--- config.mk ---
export PLATFORM = ihp-sg13g2
export DESIGN_NAME = serial_rx_sequencer
export DESIGN_NICKNAME = d
export VERILOG_FILES = /design/src/rtl/serial_rx_pkg.sv /design/src/rtl/serial_rx_bit_timer.sv /design/src/rtl/serial_rx_sequencer.sv
export SDC_FILE = /design/constraint.sdc
export NUM_CORES = 1
export LEC_CHECK = 0
export ABC_AREA = 1
export BUFFER_PORTS_ARGS = -buffer_cell sg13g2_buf_2
export CORE_MARGIN = 17
export CORE_UTILIZATION = 58
export CTS_CLUSTER_SIZE = 4
export DETAILED_ROUTE_END_ITERATION = 10
export PLACE_DENSITY = 0.81
export SLEW_MARGIN = 10
export SYNTH_ARGS = -nofsm -noshare
export SYNTH_HDL_FRONTEND = slang
export SYNTH_SLANG_ARGS = --single-unit
export TNS_END_PERCENT = 30
--- constraint.sdc ---
create_clock -name clk -period 1.5 [get_ports clk]
set_clock_uncertainty 0.05 [all_clocks]
set_input_delay 0.375 -clock clk [delete_from_list [all_inputs] [get_ports clk]]
set_output_delay 0.375 -clock clk [all_outputs]
set_load 0.02 [all_outputs]
--- src/rtl/serial_rx_pkg.sv ---
// serial_rx_pkg
//   Shared definitions for the serial byte-receive path: sequencer state
//   encoding, frame data width and the bit-timer counter width helper.
package serial_rx_pkg;

    typedef enum logic [2:0] {
        IDLE,
        START,
        DATA,
        STOP,
        WAIT_IDLE
    } state_t;

    localparam int DATA_BITS = 8;

    // Width of a counter that must hold 0 .. clks-1.
    function automatic int cnt_width(input int clks);
        return (clks > 1) ? $clog2(clks) : 1;
    endfunction

endpackage

--- src/rtl/serial_rx_bit_timer.sv ---
// serial_rx_bit_timer
//   Free-running bit-period counter for the receive sequencer. Counts
//   0 .. CLKS_PER_BIT-1 and wraps; the two strobes mark the last cycle of
//   the first half-bit and of a full bit.
// Ports:
//   clk      in   clock, posedge
//   reset    in   synchronous active-high reset, cnt -> 0
//   clear    in   hold/restart the counter at 0 on the next edge
//   half_pt  out  cnt == CLKS_PER_BIT/2 - 1
//   full_pt  out  cnt == CLKS_PER_BIT - 1
module serial_rx_bit_timer
    import serial_rx_pkg::*;
#(
    parameter int CLKS_PER_BIT = 16
) (
    input  logic clk,
    input  logic reset,
    input  logic clear,
    output logic half_pt,
    output logic full_pt
);

    localparam int CW = cnt_width(CLKS_PER_BIT);
    localparam logic [CW-1:0] HALF_LAST = CW'(CLKS_PER_BIT / 2 - 1);
    localparam logic [CW-1:0] FULL_LAST = CW'(CLKS_PER_BIT - 1);

    logic [CW-1:0] cnt;

    // Explicit wrap at FULL_LAST keeps non-power-of-two bit periods exact.
    always_ff @(posedge clk) begin
        if (reset || clear || full_pt)
            cnt <= '0;
        else
            cnt <= cnt + CW'(1);
    end

    assign half_pt = (cnt == HALF_LAST);
    assign full_pt = (cnt == FULL_LAST);

endmodule

--- src/rtl/serial_rx_sequencer.sv ---
// serial_rx_sequencer
//   Oversampling receive controller. Detects the start edge, samples each
//   bit at its midpoint, checks start/stop framing, assembles 8 data bits
//   LSB-first and presents the byte through a one-deep valid/ready holding
//   register.
// Ports:
//   clk        in   clock, posedge
//   reset      in   synchronous active-high reset
//   din        in   serial line, synchronized to clk, idle high
//   out_data   out  received byte, stable while out_valid and not accepted
//   out_valid  out  byte available
//   out_ready  in   consumer accepts when out_valid & out_ready
//   frame_err  out  one-cycle pulse, stop bit sampled low
//   overrun    out  one-cycle pulse, completed byte dropped (holding full)
module serial_rx_sequencer
    import serial_rx_pkg::*;
#(
    parameter int CLKS_PER_BIT = 16
) (
    input  logic                 clk,
    input  logic                 reset,
    input  logic                 din,
    output logic [DATA_BITS-1:0] out_data,
    output logic                 out_valid,
    input  logic                 out_ready,
    output logic                 frame_err,
    output logic                 overrun
);

    localparam int IW = cnt_width(DATA_BITS);

    state_t               state;
    logic [IW-1:0]        idx;
    logic [DATA_BITS-1:0] sr;
    logic                 timer_clear;
    logic                 half_pt;
    logic                 full_pt;

    // The timer idles at zero and is restarted at the start-bit midpoint,
    // so every later full_pt strobe falls in the middle of a bit.
    assign timer_clear = (state == IDLE) || (state == WAIT_IDLE) ||
                         (state == START && half_pt);

    serial_rx_bit_timer #(
        .CLKS_PER_BIT (CLKS_PER_BIT)
    ) u_bit_timer (
        .clk     (clk),
        .reset   (reset),
        .clear   (timer_clear),
        .half_pt (half_pt),
        .full_pt (full_pt)
    );

    // NOTE: all state here is updated with non-blocking assignments so every
    // branch reads the pre-edge values of out_valid, sr and idx.
    always_ff @(posedge clk) begin
        if (reset) begin
            state     <= IDLE;
            idx       <= '0;
            sr        <= '0;
            out_data  <= '0;
            out_valid <= 1'b0;
            frame_err <= 1'b0;
            overrun   <= 1'b0;
        end else begin
            // Flags are single-cycle pulses; a later assignment in this
            // block overrides these defaults for the cycle that raises them.
            frame_err <= 1'b0;
            overrun   <= 1'b0;

            // Consumer handshake; a delivery below in the same cycle wins.
            if (out_valid && out_ready)
                out_valid <= 1'b0;

            case (state)
                IDLE: begin
                    if (!din)
                        state <= START;
                end

                START: begin
                    if (half_pt) begin
                        if (!din) begin
                            state <= DATA;
                            idx   <= '0;
                        end else begin
                            state <= IDLE;   // glitch shorter than half a bit
                        end
                    end
                end

                DATA: begin
                    if (full_pt) begin
                        sr[idx] <= din;
                        idx     <= idx + IW'(1);
                        if (idx == IW'(DATA_BITS - 1))
                            state <= STOP;
                    end
                end

                STOP: begin
                    if (full_pt) begin
                        if (din) begin
                            state <= IDLE;
                            if (!out_valid || out_ready) begin
                                out_data  <= sr;
                                out_valid <= 1'b1;
                            end else begin
                                overrun <= 1'b1;
                            end
                        end else begin
                            frame_err <= 1'b1;
                            state     <= WAIT_IDLE;
                        end
                    end
                end

                WAIT_IDLE: begin
                    // A broken frame may leave the line low; do not treat
                    // that low level as a new start edge.
                    if (din)
                        state <= IDLE;
                end

                default: state <= IDLE;
            endcase
        end
    end

endmodule

==> out/qor.yml, run 1 <==
status: "completed"
r2r_cells: 6
holdBufCountCts: 0
synth_seq_cells: 29
gp_congestion: 0.478
drv_fanout: 0
gr-usage-all-layers_pct: 5.87
ctsHtreeMaxLevel: 3
whs_path_depth: 1
slowest_stage: "nor3_2"
holdCritPathClass: "flop to flop"
yosysUniqueCellTypes: 20
ys.flop_type: "dfrbpq_1"
avgSynthCellArea_sq_um: 14.7
finalCritPeriodShare_pct: 82.4
pre_cts_ws_ns: 0.226
grt_pass1_wl_microns: 6770
hold_viol_final: 0
drive_above_1_share_pct: 14.0
antenna_found_initial: 0
ctsResizeCount: 0
cts_setup_buffers: 0
grt_max_degree: 9
clock_path_buffers: 2
wl_per_cell_microns: 17.0
synth_area_sq_um: 2670
ys.warnings.count: 1
io_pins: 15
maxSlewHeadroom_pct: 89.7
taps: 0
path_cells: "nand2_2 -> nor2_1 -> nand2_2 -> nor3_2 -> nand3_1 -> a21oi_1"
timing.setup.tns_ns: 0
insertion_delay_ns: 0.23
peakVddDrop_mv: 7.60
area_delta_synth_final_pct: 15.6
start_util_pct: 61.8
port_buffers: 14
drcViolationCount: 0
clock-sinks: 29
synth_most_common_cell: "nand2_1"
worst_pin_slew_ns: 0.257
diodes: 0
drtAntennaViolNets: 0
cts_buffers: 9
setup_slack_ns: 0.264
wirelength_microns: 4020
fp.dieW_microns: 102
cts_tree: "built"
clk_pin_slew_ns: 0.05
yosysTopAreaCellShare_pct: 53.2
slew_violations: 0
p_leak_nw: 90.0
dp_hpwl_microns: 3170
crit_path_max_fanout: 8
fin_nets: 239
grt_pass1_vias: 1220
cap_violations: 0
drt_iter0_drc: 71
yosys.area.top_type: "dfrbpq_1"
setup_violations: 0
arrival_ns: 1.28
synth_top_cells_by_count: "nand2_1, nor2_1, dfrbpq_1"
cts_root_buffer: "buf_2"
fmax_mhz: 809
period_needed_ns: 1.24
num_vias: 1243
rsz0062_at_grt: "false"
die_area_sq_um: 10400
fp.coreArea_sq_um: 4320
first_pass_iters: 4
power_density_nw_per_um2: 547
whs_ns: 0.236
end_kind: "flop"
cp-start-kind: "flop"
synthTopCellsByArea: "dfrbpq_1, nand2_1, nor2_1, nor3_1, nand3_1"
path_class: "flop to flop"
die_y_microns: 102
grt_overflow_total: 0
postSynthCellCount: 182
rows: 17
required_ns: 1.54
crit_path_max_incr_delay_ns: 0.23
vias_per_cell: 5.27
cp_common_cell: "nand2_2"
ys_seq_area_share_pct: 53.2
[layout by cell type, fill, tap and decap left out, types with 3 or more instances in the layout]
cell type	count
nand2_1	37
nor2_1	31
dfrbpq_1	29
tiehi	29
buf_2	23
inv_1	18
nor3_1	15
nand3_1	14
a21oi_1	11
nor2b_1	10
nor3_2	4
buf_1	4
o21ai_1	3
[worst paths after layout]
| path | endpoint | from | slack, ns |
|---|---|---|---|
| setup / recovery | sr[3] | u_bit_timer.cnt[0] | 0.26 |
| hold / removal | u_bit_timer.cnt[0] | u_bit_timer.cnt[0] | 0.24 |
| setup reg to reg | sr[3] | u_bit_timer.cnt[0] | 0.26 |
| hold reg to reg | u_bit_timer.cnt[0] | u_bit_timer.cnt[0] | 0.24 |
[per-layer routing]
layer,wire length [microns],up-vias,global-route usage [%],part of all wire (%)
Metal1,-,682,-,-
Metal2,2120,530,15.0,53
Metal3,1770,31,9.22,44
Metal4,129,0,0.142,3.2
Metal5,0,-,0,0
[cell type report]
cell class / instances / area, sq um
fill: 203 / 1230
sequential: 29 / 1420
clock inverter: 3 / 16.3
multi-input combinational: 131 / 1100
tie: 29 / 210
inverter: 17 / 96.2
clock buffer: 9 / 81.6
timing repair buffer: 18 / 156
[critical path, delay by kind of cell (launching register included)]
kind | cells | cell delay [ns]
flops | 1 | 0.21
compound gates | 1 | 0.11
simple gates | 5 | 0.73
[state kept, by name (all words and copies together) (netlist names)]
register and flops:
frame_err 1, idx 3, out_data 8, out_valid 1, overrun 1, sr 8
state 3, u_bit_timer.cnt 4
[stage by stage]
stage / cells / instance area, sq um / power, mW / utilization (%)
detailed placement: 224 / 2990 / 1.40 / 69.2
CTS: 236 / 3090 / 1.69 / 71.5
finish: 236 / 3090 / 1.69 / 71.5
global route: 236 / 3090 / 1.77 / 71.5
floorplan: 210 / 2870 / 1.35 / -
global placement: 224 / 2990 / 1.39 / 69.2
[power by group]
group          switching, mW  internal, mW
combinational          0.172        0.0977
clock                  0.175         0.123
sequential            0.0226          1.10
[kinds of logic after synthesis]
family / after synthesis / synth area share, %
AOI/OAI and AO/OA: 14 / 4.76
buffers and inverters: 21 / 5.10
DFF: 29 / 53.2
other: 1 / 0.272
and+or+nand+nor: 117 / 36.6
Note: power is estimated with default switching activity, not from simulation.
==> run 2: changes to the inputs <==
Settings changed: CORE_UTILIZATION 58 to 52, PLACE_DENSITY 0.81 to 0.76.
Clock period 1.5 ns to 1.1 ns, I/O delays scaled along.
==> out/qor.yml, run 2 (same netlist as run 1, synthesis figures left out) <==
status: "finished with violations"  # was completed
violations: "setup timing"
mostFrequentLayoutCell: "nand2_1"  # unchanged
fp.dieW_microns: 106  # was 102 microns
cp-start-kind: "flop"  # unchanged
num_vias: 1362  # was 1243
period_needed_ns: 1.10  # was 1.24 ns
die_area_sq_um: 11200  # was 10400 sq um
min_from: "din"  # was u_bit_timer.cnt[0]
diodes: 0  # unchanged
ctsHtreeMaxLevel: 3  # unchanged
first_pass_iters: 4  # unchanged
cap_violations: 0  # unchanged
peakVddDrop_mv: 3.83  # was 7.60 mV
layout_common_cells: "nand2_1, tiehi, dfrbpq_1"  # was nand2_1, nor2_1, dfrbpq_1, tiehi, buf_2
antenna_found_initial: 0  # unchanged
holdBufCountCts: 0  # unchanged
p_leak_nw: 103  # was 90.0 nW
setup_violations: 1  # was 0
port_buffers: 14  # unchanged
wl_per_cell_microns: 17.9  # was 17.0 microns
clk_pin_slew_ns: 0.04  # was 0.05 ns
cts_root_buffer: "buf_4"  # was buf_2
end_kind: "flop"  # unchanged
num-fill-cells: 228  # was 203
required_ns: 1.13  # was 1.54 ns
drt_iter0_drc: 88  # was 71
pre_cts_ws_ns: -0.0457  # was 0.226 ns
holdPathEnd: "overrun"  # was u_bit_timer.cnt[0]
fp.coreArea_sq_um: 4830  # was 4320 sq um
cts_tree: "built"  # unchanged
design_area_sq_um: 3500  # was 3090 sq um
wl_metal2_microns: 2520  # was 2120 microns
drtAntennaViolNets: 0  # unchanged
gr-usage-all-layers_pct: 6.14  # was 5.87%
drive_above_1_share_pct: 27.5  # was 14.0%
fmax_mhz: 908  # was 809 MHz
maxSlewHeadroom_pct: 93.6  # was 89.7%
setup_slack_ns: -0.00124  # was 0.264 ns
wirelength_microns: 4690  # was 4020 microns
post-route-util_pct: 72.4  # was 71.5%
whs_path_depth: 3  # was 1
crit_path_max_fanout: 8  # unchanged
worst_pin_slew_ns: 0.160  # was 0.257 ns
r2r_cells: 8  # was 6
grt_overflow_total: 0  # unchanged
holdCritPathClass: "primary input to flop"  # was flop to flop
dr_wl_metal4_microns: 342  # was 129 microns
insertion_delay_ns: 0.22  # was 0.23 ns
fin_nets: 265  # was 239
gp_congestion: 0.436  # was 0.478
rows: 18  # was 17
slew_violations: 0  # unchanged
power_density_nw_per_um2: 744  # was 547 nW/um^2
grt_pass1_vias: 1294  # was 1220
path_class: "flop to flop"  # unchanged
grt_max_degree: 9  # unchanged
dp_hpwl_microns: 3550  # was 3170 microns
taps: 0  # unchanged
hold_viol_final: 0  # unchanged
clock_path_buffers: 2  # unchanged
placed_area_sq_um: 3110  # was 2990 sq um
die_y_microns: 106  # was 102 microns
finalCritPeriodShare_pct: 100  # was 82.4%
grt_pass1_wl_microns: 7350  # was 6770 microns
largestRegisters: "out_data: 8 flops, sr: 8 flops, u_bit_timer.cnt: 4 flops"  # unchanged
vias_per_cell: 5.20  # was 5.27
drcViolationCount: 0  # unchanged
io_pins: 15  # unchanged
start_util_pct: 55.2  # was 61.8%
cts_buffers: 9  # unchanged
drv_fanout: 0  # unchanged
rsz0062_at_grt: "true"  # was false
metal3_wirelength_microns: 1830  # was 1770 microns
arrival_ns: 1.14  # was 1.28 ns
clock-sinks: 29  # unchanged
area_delta_synth_final_pct: 31.1  # was 15.6%
r2r-end: "out_data[5]"  # was sr[3]
r2r_setup_slack_ns: -0.001  # was 0.26 ns
regToRegStartpoint: "u_bit_timer.cnt[1]"  # was u_bit_timer.cnt[0]
run 2: worst max path at each step:
| stage | endpoint | depth (start not counted) | start | slack, ns |
|---|---|---|---|---|
| after global routing | out_data[5] | 7 | u_bit_timer.cnt[1] | -0.09 |
| final | out_data[5] | 8 | u_bit_timer.cnt[1] | -0.001 |
| after global placement | state[1] | 10 | din | 0.03 |
| after detailed placement | sr[5] | 6 | state[1] | -0.05 |
| after CTS | state[1] | 8 | state[0] | 0.004 |
| after floorplan | state[0] | 10 | din | 0.03 |
run 2: final cells by class:
| cell class | instances | area, sq um | share of cell area [%] |
|---|---|---|---|
| Timing Repair Buffer | 44 | 394 | 11.3 |
| Tie cell | 29 | 210 | 6.02 |
| Clock inverter | 3 | 16.3 | 0.467 |
| Clock buffer | 9 | 131 | 3.73 |
| Multi-Input combinational cell | 131 | 1210 | 34.5 |
| Sequential cell | 29 | 1430 | 40.8 |
| Inverter | 17 | 111 | 3.16 |
run 2: where the power goes:
group,internal (mW),switching [mW]
clock,0.306,0.250
sequential,1.51,0.0386
combinational,0.204,0.292
run 2: timing repair:
| action | in CTS | in global routing |
|---|---|---|
| gates resized for setup | 2 | 34 |
| setup buffers | 1 | 10 |
| pin swaps | 1 | 12 |
| setup endpoints to repair | 8 | 22 |
run 2: critical path: stages, from the launching register on:
cell and delay, ns:
dfrbpq_2 0.19, nand2_2 0.08, nor3_2 0.14, buf_1 0.11, nand4_1 0.15, inv_2 0.06, buf_8 0.09, nor2_1 0.04
nor3_1 0.07
run 2: stage by stage:
stage | hold slack (ns) | setup TNS [ns] | power, mW | cells
after floorplan | 0.208 | 0 | 1.84 | 210
final | 0.240 | -0.00124 | 2.60 | 262
after CTS | 0.224 | 0 | 2.51 | 252
after global routing | 0.236 | -1.28 | 2.73 | 262
after detailed placement | 0.248 | -0.206 | 1.96 | 239
after global placement | 0.240 | 0 | 1.93 | 239
run 2: metal layers:
layer | global-route usage (%) | up-vias | share of wire (%)
Metal1 | - | 736 | -
Metal2 | 16.3 | 565 | 54
Metal3 | 9.17 | 61 | 39
Metal4 | 0 | 0 | 7.3
Metal5 | 0 | - | 0
